--- config.mk ---
export PLATFORM = ihp-sg13g2
export DESIGN_NAME = pma_comma_aligner
export DESIGN_NICKNAME = d
export VERILOG_FILES = /design/src/rtl/pma_comma_aligner.sv
export SDC_FILE = /design/constraint.sdc
export NUM_CORES = 1
export LEC_CHECK = 0
export ABC_AREA = 1
export BUFFER_PORTS_ARGS = -buffer_cell sg13g2_buf_2
export CORE_ASPECT_RATIO = 2
export CORE_UTILIZATION = 40
export CTS_CLUSTER_DIAMETER = 200
export CTS_CLUSTER_SIZE = 7
export DETAILED_ROUTE_END_ITERATION = 10
export SLEW_MARGIN = 20
export SYNTH_ARGS = -nofsm -noshare
export SYNTH_HDL_FRONTEND = slang
export SYNTH_SLANG_ARGS = --single-unit
--- constraint.sdc ---
create_clock -name clk -period 2.1 [get_ports clk]
set_input_delay 0.21 -clock clk [delete_from_list [all_inputs] [get_ports clk]]
set_output_delay 0.21 -clock clk [all_outputs]
set_load 0.05 [all_outputs]
--- src/rtl/pma_comma_aligner.sv ---
// Receive comma aligner for the 10-bit PMA path: comma search over a two-beat window, bit shifter, lock/loss sync FSM.
// Optional build macro PMA_ALIGN_LOCK_EN: offset frozen in SYNC, sync dropped after LOSS_CNT misaligned commas.
module pma_comma_aligner #(
  parameter  int SYMS     = 2,
  parameter  int LOCK_CNT = 3,
  parameter  int LOSS_CNT = 4,
  localparam int W        = 10 * SYMS,
  localparam int OFF_W    = $clog2(W)
) (
  input  logic             clk,
  input  logic             rst,
  input  logic             rx_valid,
  input  logic [W-1:0]     rx_data,
  input  logic             align_en,
  output logic             tx_valid,
  output logic [W-1:0]     tx_data,
  output logic [SYMS-1:0]  comma_det,
  output logic             sync,
  output logic [OFF_W-1:0] offset
);

  // state | meaning
  // LOS   | no comma seen since reset or loss; next comma sets the offset
  // ACQ   | offset chosen, counting consecutive aligned commas toward lock
  // SYNC  | locked; aligned commas clear the miss counter
  typedef enum logic [1:0] {
    LOS  = 2'd0,
    ACQ  = 2'd1,
    SYNC = 2'd2
  } stateT;

  localparam logic [3:0] LOCK_LIM = 4'(LOCK_CNT);
  localparam logic [3:0] LOSS_LIM = 4'(LOSS_CNT);

  stateT            state, stateNext;
  logic [OFF_W-1:0] offsetNext;
  logic [3:0]       cnt, cntNext, cntInc;
  logic [3:0]       miss, missNext, missInc;
  logic [W-1:0]     prev;
  logic [2*W-1:0]   win;
  logic [W-1:0]     aligned;
  logic [SYMS-1:0]  laneComma;
  logic [OFF_W-1:0] kc;
  logic             hit;
  logic [3:0]       kcMod, offMod;
  logic             isAligned;

  function automatic logic isComma(input logic [6:0] bits7);
    return (bits7 == 7'b1111100) || (bits7 == 7'b0000011);
  endfunction

  assign win = {rx_data, prev};

  // Scan high to low so the lowest matching position wins.
  always_comb begin
    hit = 1'b0;
    kc  = '0;
    for (int k = W - 1; k >= 0; k--) begin
      if (isComma(win[k +: 7])) begin
        hit = 1'b1;
        kc  = OFF_W'(k);
      end
    end
  end

  always_comb begin
    kcMod     = 4'(32'(kc) % 32'd10);
    offMod    = 4'(32'(offset) % 32'd10);
    isAligned = (kcMod == offMod);
    cntInc    = (cnt == 4'd15) ? cnt : cnt + 4'd1;
    missInc   = (miss >= LOSS_LIM) ? miss : miss + 4'd1;
  end

  always_ff @(posedge clk) begin
    if (rst) begin
      state     <= LOS;
      offset    <= '0;
      cnt       <= '0;
      miss      <= '0;
      prev      <= '0;
      tx_valid  <= 1'b0;
      tx_data   <= '0;
      comma_det <= '0;
    end else if (rx_valid) begin
      state     <= stateNext;
      offset    <= offsetNext;
      cnt       <= cntNext;
      miss      <= missNext;
      prev      <= rx_data;
      tx_valid  <= 1'b1;
      tx_data   <= aligned;
      comma_det <= laneComma;
    end else begin
      tx_valid  <= 1'b0;
    end
  end

  always_comb begin
    stateNext  = state;
    offsetNext = offset;
    cntNext    = cnt;
    missNext   = miss;
    if (rx_valid && align_en && hit) begin
      unique case (state)
        LOS: begin
          offsetNext = kc;
          cntNext    = 4'd1;
          stateNext  = ACQ;
        end
        ACQ: begin
          if (isAligned) begin
            cntNext = cntInc;
            if (cntInc >= LOCK_LIM) begin
              stateNext = SYNC;
              missNext  = '0;
            end
          end else begin
            offsetNext = kc;
            cntNext    = 4'd1;
          end
        end
        SYNC: begin
          if (isAligned) begin
            missNext = '0;
          end else begin
            missNext = missInc;
`ifdef PMA_ALIGN_LOCK_EN
            if (missInc >= LOSS_LIM) begin
              stateNext = LOS;
              cntNext   = '0;
              missNext  = '0;
            end
`else
            offsetNext = kc;
            cntNext    = 4'd1;
            stateNext  = ACQ;
`endif
          end
        end
        default: stateNext = LOS;
      endcase
    end
  end

  // The shift uses the offset held before this beat; a new offset takes effect next beat.
  always_comb begin
    aligned = W'(win >> offset);
    for (int i = 0; i < SYMS; i++) begin
      laneComma[i] = isComma(aligned[10*i +: 7]);
    end
    sync = (state == SYNC);
  end

endmodule
# Yosys cells after proc, flatten, opt, wreduce, memory -nomap -nowiden
# Cells that the tools add are included.
# word_totals
regBits,54
out_inout_bits,29
inputBits,24
# op_classes
mux,51
eq_ne,52
order_cmp,1
addsub,1
reduce_logical,31
shifts,1
div,2
# op_table
operator,count
$eq 7x2->1 const B,22
$eq 7x7->1 const B,22
$mux 5,21
$mod 5x4->32 const B,2
$shr 40x5->20,1
$logic_or 1x1->1,22
$mux 1,21
$mux 4,3
$pmux 4 s3,1
$pmux 5 s2,1
$ne 2x2->1 const B,4
$reduce_and 4->1,2
$mux 2,3
$pmux 2 s3,1
$reduce_and 5->1,1
$add 4x1->4 const B,1
$eq 4x4->1,1
$eq 4x4->1 const B,1
$ge 4x2->1 const B,1
$reduce_bool 3->1,1
$eq 2x1->1 const B,1
$eq 2x2->1 const B,1
$logic_and 1x1->1,2
$logic_not 2->1,1
other kinds (2),2

# Logic depth before layout (Yosys ltp)
# Gate-level depths: netlist (run 1).
# logic_depth
word_depth,26
ltp_mapped,31
ltp_nobuf,29

# Least setup slack after synthesis (run 1)
# No wires, ideal clock.
# synth_timing
kind,register to register
startpoint,reg offset[4]
endpoint,reg offset[4]
arrival_time_ns,1.816
path_slack_ns,0.167
path_stages_with_launch,16
period_less_slack_ns,1.933
path_cell_list,dfrbpq_1 inv_1 nor2_1 nand2_1 o21ai_1 a21o_1 o21ai_1 xnor2_1 nand2_2 nor2_2 nand4_1 buf_4 nand3_1 buf_8 nand2_2 nor2b_1
# synth_via
elab_chain_cells,4
# synth_rtl
item,line_no,rtl
start: declaration,19,output logic [OFF_W-1:0] offset
start signal: assignment,86,offset <= offsetNext;
$mod 5x4->32,68,offMod = 4'(32'(offset) % 32'd10);
$eq 4x4->1,69,isAligned = (kcMod == offMod);
$ne 2x2->1 (no source line),--,
$reduce_and 4->1 (no source line),--,
# No other way between the ends.
# A chain may end at the register's enable or synchronous reset.

# Final worst setup path (run 1)
# layout_timing
startpoint,reg prev[14]
endpoint,reg offset[4]
# layout_via
elab_chain_cells,21
# layout_rtl
item,line_no,rtl
start: declaration,39,logic [W-1:0] prev;
start signal: assignment,89,prev <= rx_data;
$eq 7x7->1 / $eq 7x2->1 (equally long branches),49,return (bits7 == 7'b1111100) || (bits7 == 7'b0000011);
$logic_or 1x1->1,49,
$mux 5 (15 in a row),59,if (isComma(win[k +: 7])) begin
$mod 5x4->32,67,kcMod = 4'(32'(kc) % 32'd10);
$eq 4x4->1,69,
$ne 2x2->1 (no source line),--,
$reduce_and 4->1 (no source line),--,
# Several ways; a longest one is shown, not always the timed one. The select of a mux whose other input is x is not followed.

==> results of run 1 <==
-- kinds of logic after synthesis --
group,share of synthesized area (%)
flops,27.3
mux,1.12
other cells,0.0749
xor+xnor,0.449
simple gates,37.0
buf+inv,12.5
compound gates,21.5
-- power groups by stage --
stage,clock network [uW],logic (uW),registers [uW]
after detailed placement,0,822,1530
after floorplan,0,513,1590
final,589,867,1530
after CTS,600,836,1520
after global placement,0,821,1530
after global routing,638,955,1530
-- cell type report --
cell class | count | area (um2) | share of cell area (%)
tie | 54 | 392 | 3.28
clock inverter | 2 | 10.9 | 0.0910
timing repair buffer | 268 | 2140 | 17.9
inverter | 99 | 579 | 4.84
clock buffer | 9 | 212 | 1.77
multi-input combinational | 663 | 5950 | 49.8
sequential | 54 | 2670 | 22.3
-- path summary, 6_finish.rpt --
kind / cells past startpoint / start / slack, ns / to
max: 22 / prev[14] / -0.10 / offset[4]
min: 3 / rx_data[17] / 0.21 / prev[17]
max reg2reg: 22 / prev[14] / -0.10 / offset[4]
min reg2reg: 2 / tx_data[16] / 0.29 / tx_data[16]
-- sequential cells by signal (all words and copies together), names as in the netlist --
name,cells
state,2
tx_valid,1
prev,20
offset,5
cnt,4
tx_data,20
comma_det,2
-- cells in the mapped netlist, drive strengths merged, types with 4 or more instances --
library cell and count:
nor2 72, nor4 11, nand2b 33, nor3 29, o21ai 156, a21oi 48
nand2 215, nor2b 14, and2 5, a22oi 17, nand3 43, nand4 4
inv 99, dfrbpq 54, buf 56, mux2 6
-- metal layers --
layer   part of all wire (%)  routed length [um]  track usage (%)  up-vias
Metal1                     -                   -                -     3401
Metal2                    57               14500             28.7     2955
Metal3                    33                8360             10.4      337
Metal4                    10                2540            0.783        0
Metal5                     0                   0                0        -
-- per-stage QoR --
| step | hold WS [ns] | power, uW | TNS, ns |
|---|---|---|---|
| finish | 0.206 | 2980 | -0.824 |
| global route | 0.181 | 3130 | -3.67 |
| CTS | 0.188 | 2960 | -0.654 |
| detailed placement | 0.280 | 2360 | -2.00 |
| global placement | 0.284 | 2350 | -1.77 |
| floorplan | 0.290 | 2100 | 0 |
-- worst max-delay path: stages (launching register included) --
cell	delay, ns
dfrbpq_2	0.24
nand2_2	0.05
nor2_2	0.04
buf_1	0.07
nand3_1	0.04
o21ai_1	0.06
buf_2	0.10
nor2_2	0.08
and3_1	0.16
nand3_1	0.11
nor2b_2	0.11
nand3_1	0.13
o21ai_1	0.07
xnor2_1	0.12
nand2_2	0.06
nor2_2	0.08
nand2_2	0.06
nor3_2	0.13
nor3_2	0.09
buf_8	0.09
nand3_1	0.04
nand2_1	0.06
nor2b_1	0.07
-- timing repair --
action	4_1_cts	5_1_grt
pin swaps	21	31
setup endpoints to repair	11	11
setup buffers	9	16
resized for setup	26	32
==> flow_summary.json, run 1 <==
{
  "ir_drop_mv": 6.35,
  "root_buffer": "buf_8",
  "yosys.area.top_type": "dfrbpq_1",
  "dr.pass1.iters": 5,
  "hpwl_um": 21300,
  "violations": "setup timing",
  "taps": 0,
  "grt_max_degree": 9,
  "power_frac_comb_pct": 29.1,
  "maxSlewViolCount": 0,
  "grt_pass1_vias": 6059,
  "layout_min_cycle_time_ns": 2.20,
  "place_inst": 1113,
  "setup_ws_ns": -0.102,
  "routed_wirelength_um": 25400,
  "fin_util_pct": 50.7,
  "die_h_um": 255,
  "antenna_found_initial": 0,
  "p_clk_share_pct": 19.7,
  "clk_pin_slew_ns": 0.03,
  "layout-drive-gt1-share_pct": 16.4,
  "power.density_nw_per_um2": 249,
  "cts.sinks": 54,
  "placed_area_um2": 11300,
  "cts.path.max_buffers": 2,
  "switchingPower_uw": 872,
  "cts_tree": "built",
  "fp.dieArea_um2": 37000,
  "maxCapViolCount": 0,
  "min_path_type": "primary input to flop",
  "swShare_pct": 29.2,
  "crit_type": "flop to flop",
  "synth_ff_type": "dfrbpq_1",
  "grt_overflow_total": 0,
  "final_nets": 1173,
  "synth_cell_type_count": 34,
  "rsz0062_at_grt": "yes",
  "ys_seq_area_share_pct": 27.3,
  "final_cell_mix": "buf_1, nand2_1, o21ai_1, inv_1, buf_2",
  "synth_top_area_share_pct": 27.3,
  "fp-row-count": 57,
  "drv_fanout": 0,
  "syn_avg_cell_area_um2": 11.1,
  "end_kind": "flop",
  "synth-seq-cells": 54,
  "clk_latency_ns": 0.18,
  "stdcell_count": 1149,
  "drt-initial-drc-count": 521,
  "initial_core_util_pct": 41.1,
  "vias": 6693,
  "diodes": 0,
  "finalInstanceArea_um2": 12000,
  "timing.final.crit_share_pct": 105,
  "die_w_um": 145,
  "ios": 53,
  "syn_to_final_growth_pct": 23.5,
  "p_leak_uw": 0.749,
  "setup_viol": 11,
  "skew_ns": 0.00489,
  "hold_viol_final": 0,
  "crit_path_start_kind": "flop",
  "seq_power_share_pct": 51.2,
  "preCtsSetupSlack_ns": -0.216,
  "syn_inst": 873,
  "slew_headroom_pct": 88.5,
  "drc": 0,
  "cts_max_level": 3,
  "grt_pass1_wl_um": 39000,
  "viasPerCell": 5.83,
  "fp.coreArea_um2": 23600,
  "hold_buffers": 0,
  "fill_cells": 1585,
  "yosysWarnings": 1,
  "synth_area_leaders": "dfrbpq_1, o21ai_1, nand2_1",
  "p_int_uw": 2110,
  "wl_per_cell_um": 22.1,
  "critical_path.max_fanout": 8,
  "worst_ep_required_time_ns": 2.15,
  "numCtsBuffers": 9,
  "cp.arrival_ns": 2.25,
  "fmaxAchievable_mhz": 454,
  "status": "finished, violations left",
  "synth_area_um2": 9690,
  "io_buffers": 52,
  "track_usage_pct": 9.34,
  "final_common_cell": "buf_1",
  "place.gp.congestion": 0.513,
  "ant_nets": 0,
  "worst_pin_slew_ns": 0.289
}
Note: power is estimated with default switching activity, not from simulation.
==> run 2, diff against run 1 <==
- PLACE_DENSITY_LB_ADDON: default -> 0.3
- TNS_END_PERCENT: default -> 100
==> run 2 against run 1 <==
The flow still finishes with violations (setup timing). Sequential power hardly changed. Setup slack got worse by 0.024 ns. First-iteration DRC count increased by 3.3%. Global-route usage is 0.20 points lower. Clock-buffer cell count stayed put. Total power fell by 0.69%. Sequential cell count stayed put. Critical endpoint is now cnt[0]. Largest cell class unchanged.
==> flow_summary.json, run 2 (same netlist as run 1, synthesis figures left out) <==
{
  "die_w_um": 145,
  "p_clk_share_pct": 19.8,
  "worst_pin_slew_ns": 0.396,
  "setup_tns_ns": -1.13,
  "grt_overflow_total": 0,
  "layout-drive-gt1-share_pct": 16.0,
  "grt_max_degree": 9,
  "vias": 6614,
  "final_cell_mix": "buf_1, nand2_1, o21ai_1, inv_1, buf_2",
  "setup_ws_ns": -0.126,
  "rsz0062_at_grt": "yes",
  "syn_to_final_growth_pct": 21.7,
  "grt_pass1_vias": 5978,
  "switchingPower_uw": 862,
  "grt_pass1_wl_um": 38300,
  "end_kind": "flop",
  "cpMostUsedCell": "nand2_2",
  "fp.dieArea_um2": 37000,
  "wl_metal3_um": 8310,
  "taps": 0,
  "cts.sinks": 54,
  "crit_path_start_kind": "flop",
  "violations": "setup timing",
  "hold_buffers": 0,
  "root_buffer": "buf_8",
  "timing.final.crit_share_pct": 106,
  "ios": 53,
  "place.gp.congestion": 0.479,
  "worst_ep_required_time_ns": 2.17,
  "preCtsSetupSlack_ns": -0.180,
  "top_usage_layer": "Metal2",
  "final_nets": 1155,
  "min_path_cells": 3,
  "dr.pass1.iters": 5,
  "min_path_type": "primary input to flop",
  "slew_headroom_pct": 84.2,
  "reg_top3": "prev (20), tx_data (20), offset (5)",
  "antenna_found_initial": 0,
  "setup_viol": 11,
  "power.density_nw_per_um2": 251,
  "cts_tree": "built",
  "p_int_uw": 2100,
  "viasPerCell": 5.85,
  "metal2_usage_pct": 27.3,
  "hpwl_um": 21000,
  "cp.arrival_ns": 2.29,
  "wl_metal4_um": 2580,
  "crit_chain": "nor2_2 > buf_1 > nand2_2 > o21ai_1 > buf_2 > nor2_2 > nand2_2 > nand2_2 > nand2_2 > nand2_2 > nand2_2 > nand2_2 > nand2_2 > nand3_1 > o21ai_1 > xnor2_1 > nand2_2 > nor2_2 > nand2_2 > nor3_2 > nor3_2 > buf_4 > o21ai_1 > nor2b_1",
  "skew_ns": 0.00533,
  "diodes": 0,
  "clk_pin_slew_ns": 0.04,
  "io_buffers": 52,
  "final_common_cell": "buf_1",
  "hold_viol_final": 0,
  "fin_util_pct": 50.0,
  "ant_nets": 0,
  "maxCapViolCount": 0,
  "status": "finished, violations left",
  "fmaxAchievable_mhz": 449,
  "power_frac_comb_pct": 28.7,
  "numCtsBuffers": 9,
  "worstRegToRegCells": 24,
  "p_leak_uw": 0.766,
  "initial_core_util_pct": 41.1,
  "use_metal4_pct": 0.783,
  "layout_min_cycle_time_ns": 2.23,
  "die_h_um": 255,
  "min_from": "rx_data[17]",
  "seq_power_share_pct": 51.5,
  "slowest_delay_ns": 0.22,
  "track_usage_pct": 9.15,
  "wl_per_cell_um": 21.8,
  "drv_fanout": 0,
  "wl_metal2_um": 13800,
  "clk_latency_ns": 0.18,
  "swShare_pct": 29.1,
  "critical_path.max_fanout": 8,
  "maxSlewViolCount": 0,
  "drc": 0,
  "crit_slowest_cell": "dfrbpq_2",
  "fp-row-count": 57,
  "cts.path.max_buffers": 2,
  "fp.coreArea_um2": 23600,
  "regToRegStartpoint": "prev[17]",
  "grtUsagemetal3_pct": 10.8,
  "ir_drop_mv": 4.62,
  "r2r_setup_slack_ns": -0.13,
  "drt-initial-drc-count": 538,
  "crit_start": "prev[17]",
  "routed_wirelength_um": 24700,
  "cts_max_level": 3,
  "crit_type": "flop to flop"
}
[run 2: changes by cell type in the layout (fill, tap and decap cells not counted), sizes merged]
cell,change
buf,-18
[run 2: timing repair]
item                                    CTS  global route
resized for setup                        32            22
endpoints found under the setup margin   11            13
pin swaps                                27            17
hold endpoints to repair                  0             0
setup buffers                            10             4
[run 2: area by class of cell]
type                    instances  area [um2]
fillers                      1555       11800
multi-input cells             663        5960
flip-flops and latches         54        2670
repair buffers                250        1980
inverters                      99         568
tie cells                      54         392
clock buffers                   9         212
clock inverters                 2        10.9
[run 2: per-layer routing]
metal   vias up  share of wire [%]
Metal4        0                 10
Metal5        -                  0
Metal1     3361                  -
Metal2     2930                 56
Metal3      323                 34
[run 2: worst max-delay path: cells and delay by family, from the launching register on]
| family | cells | cell delay [ns] |
|---|---|---|
| AOI/OAI and AO/OA | 3 | 0.26 |
| DFF | 1 | 0.22 |
| and+or+nand+nor | 17 | 1.18 |
| xor gates and xnor gates | 1 | 0.12 |
| buffers and inverters | 3 | 0.32 |
[run 2: metrics by stage]
| step | cells | hold WS, ns | cell area (um2) | power (uW) |
|---|---|---|---|---|
| floorplan | 926 | 0.290 | 10100 | 2100 |
| global placement | 1107 | 0.283 | 11300 | 2350 |
| detailed placement | 1107 | 0.280 | 11300 | 2350 |
| CTS | 1128 | 0.182 | 11700 | 2960 |
| global route | 1131 | 0.185 | 11800 | 3110 |
| finish | 1131 | 0.197 | 11800 | 2960 |
[run 2: power by group through the flow]
stage          logic, uW  registers [uW]  clock network (uW)
6_report             850            1520                 587
2_1_floorplan        513            1590                   0
4_1_cts              837            1520                 601
3_5_place_dp         816            1530                   0
3_3_place_gp         815            1530                   0
5_1_grt              941            1530                 641
[run 2: final timing paths]
check	end
worst max register to register	cnt[0]
worst min-delay path	prev[17]
worst min register to register	tx_data[16]
worst max-delay path	cnt[0]
==> run 3, diff against run 2 <==
- CORE_MARGIN: default -> 17
==> run 3 against run 2 <==
The run still ends with setup timing unresolved. Cell area increased by 1.1%. Worst hold slack worse by 0.035 ns. Critical path depth unchanged. Wire length down 0.43%. Die area down 1.1%. Sequential power hardly changed. Utilization up 0.55 points. Combinational power shrank 1%. Non-clock buffer count is 9 lower. Clock power up 52%. Setup slack better by 0.078 ns. Largest cell class unchanged.
==> flow_summary.json, run 3 (same netlist as run 1, synthesis figures left out) <==
{
  "cts_max_level": 3,
  "routed_wirelength_um": 24600,
  "wl_per_cell_um": 21.9,
  "p_leak_uw": 0.761,
  "die_h_um": 254,
  "grt_overflow_total": 0,
  "fin_util_pct": 50.6,
  "power.density_nw_per_um2": 274,
  "syn_to_final_growth_pct": 23.1,
  "hpwl_um": 20900,
  "maxCapViolCount": 0,
  "cts.sinks": 54,
  "grt_pass1_vias": 5877,
  "ios": 53,
  "regArea_um2": 2670,
  "setup_tns_ns": -0.275,
  "setup_ws_ns": -0.0478,
  "final_common_cell": "nand2_1",
  "fp.dieArea_um2": 36600,
  "grt_pass1_wl_um": 37600,
  "r2r_setup_slack_ns": -0.05,
  "taps": 0,
  "critical_path.max_fanout": 7,
  "drc": 0,
  "antenna_found_initial": 0,
  "skew_ns": 0.00322,
  "initial_core_util_pct": 41.1,
  "fill_cells": 1551,
  "cts.path.max_buffers": 2,
  "drt-initial-drc-count": 633,
  "fp.coreArea_um2": 23600,
  "hold_buffers": 0,
  "crit_path_start_kind": "flop",
  "viasPerCell": 5.78,
  "worst_pin_slew_ns": 0.276,
  "diodes": 0,
  "place.gp.congestion": 0.482,
  "worst_ep_required_time_ns": 2.19,
  "reg_top3": "prev (20), tx_data (20), offset (5)",
  "end_kind": "flop",
  "layout-drive-gt1-share_pct": 16.6,
  "crit_type": "flop to flop",
  "rsz0062_at_grt": "yes",
  "cts_tree": "built",
  "finalInstanceArea_um2": 11900,
  "hold_viol_final": 0,
  "multi_input_area_um2": 5930,
  "ir_drop_mv": 5.56,
  "io_buffers": 52,
  "placed_area_um2": 11200,
  "maxSlewViolCount": 0,
  "place_inst": 1092,
  "cp.arrival_ns": 2.24,
  "fmaxAchievable_mhz": 466,
  "setup_viol": 9,
  "dr.pass1.iters": 5,
  "root_buffer": "buf_8",
  "min_path_type": "primary input to flop",
  "stdcell_count": 1122,
  "slew_headroom_pct": 89.0,
  "ant_nets": 0,
  "finalPower_uw": 3260,
  "die_w_um": 144,
  "status": "finished, violations left",
  "final_cell_mix": "nand2_1, buf_1, o21ai_1, inv_1, buf_2",
  "clk_pin_slew_ns": 0.03,
  "timing.final.crit_share_pct": 102,
  "drv_fanout": 0,
  "layout_min_cycle_time_ns": 2.15,
  "fp-row-count": 57,
  "violations": "setup timing",
  "grt_max_degree": 9,
  "final_nets": 1146,
  "clk_latency_ns": 0.22,
  "numCtsBuffers": 9,
  "vias": 6489,
  "track_usage_pct": 9.00
}
-- run 3: changes by cell type in the layout (fill, tap and decap cells not counted), moves of 4 or more --
| cell | previous run | this run |
|---|---|---|
| nand2_1 | 174 | 179 |
| nand2_2 | 41 | 36 |
| buf_16 | 0 | 8 |
| buf_1 | 182 | 167 |
| buf_8 | 11 | 5 |
| buf_2 | 64 | 68 |
-- run 3: layout make-up --
type	instances	area share (%)
clock buffers	9	3.24
inverters	99	4.81
clock inverters	2	0.0913
multi-input cells	663	49.8
flip-flops and latches	54	22.4
repair buffers	241	16.4
tie cells	54	3.29
-- run 3: routing by layer --
layer	vias up	routed length, um	part of all wire (%)	track usage [%]
Metal5	-	0	0	0
Metal2	2823	13600	55	27.4
Metal3	326	8120	33	10.3
Metal1	3340	-	-	-
Metal4	0	2850	12	0.702
-- run 3: final timing paths --
| path | from | to | cells after the start |
|---|---|---|---|
| max | prev[16] | offset[3] | 24 |
| min | rx_data[17] | prev[17] | 3 |
| max reg2reg | prev[16] | offset[3] | 24 |
| min reg2reg | tx_data[15] | tx_data[15] | 2 |
-- run 3: critical path, stage by stage, from the launching register on --
cell and delay, ns:
dfrbpq_2 0.22, nor2_2 0.12, buf_2 0.11, nand3_1 0.08
o21ai_1 0.09, nor2_2 0.09, nand2_1 0.07, nand2_2 0.05
nand2_2 0.04, nand2_2 0.05, nand2_2 0.03, nand2_2 0.07
nand2_2 0.05, nand3_1 0.10, o21ai_1 0.08, xnor2_1 0.12
nand2_2 0.06, nor2_2 0.08, nand2_2 0.06, nor3_2 0.11
nor3_2 0.09, buf_1 0.08, nand3_1 0.04, nand2_1 0.06
nor2b_1 0.06
-- run 3: per-stage QoR --
stage          setup WS, ns  hold WS (ns)
2_1_floorplan         0.167         0.290
3_3_place_gp         -0.113         0.283
3_5_place_dp         -0.124         0.287
4_1_cts             -0.0475         0.145
5_1_grt              -0.252         0.148
6_report            -0.0478         0.162
-- run 3: power breakdown --
| group | internal, uW | switching (uW) | total (uW) |
|---|---|---|---|
| clock | 587 | 302 | 890 |
| combinational | 295 | 546 | 841 |
| sequential | 1490 | 41.2 | 1530 |
-- run 3: what timing repair did --
item	in CTS	in global routing
gates resized for setup	23	34
endpoints found under the hold margin	0	0
endpoints found under the setup margin	11	11
pin swaps	13	23
setup buffers	4	15
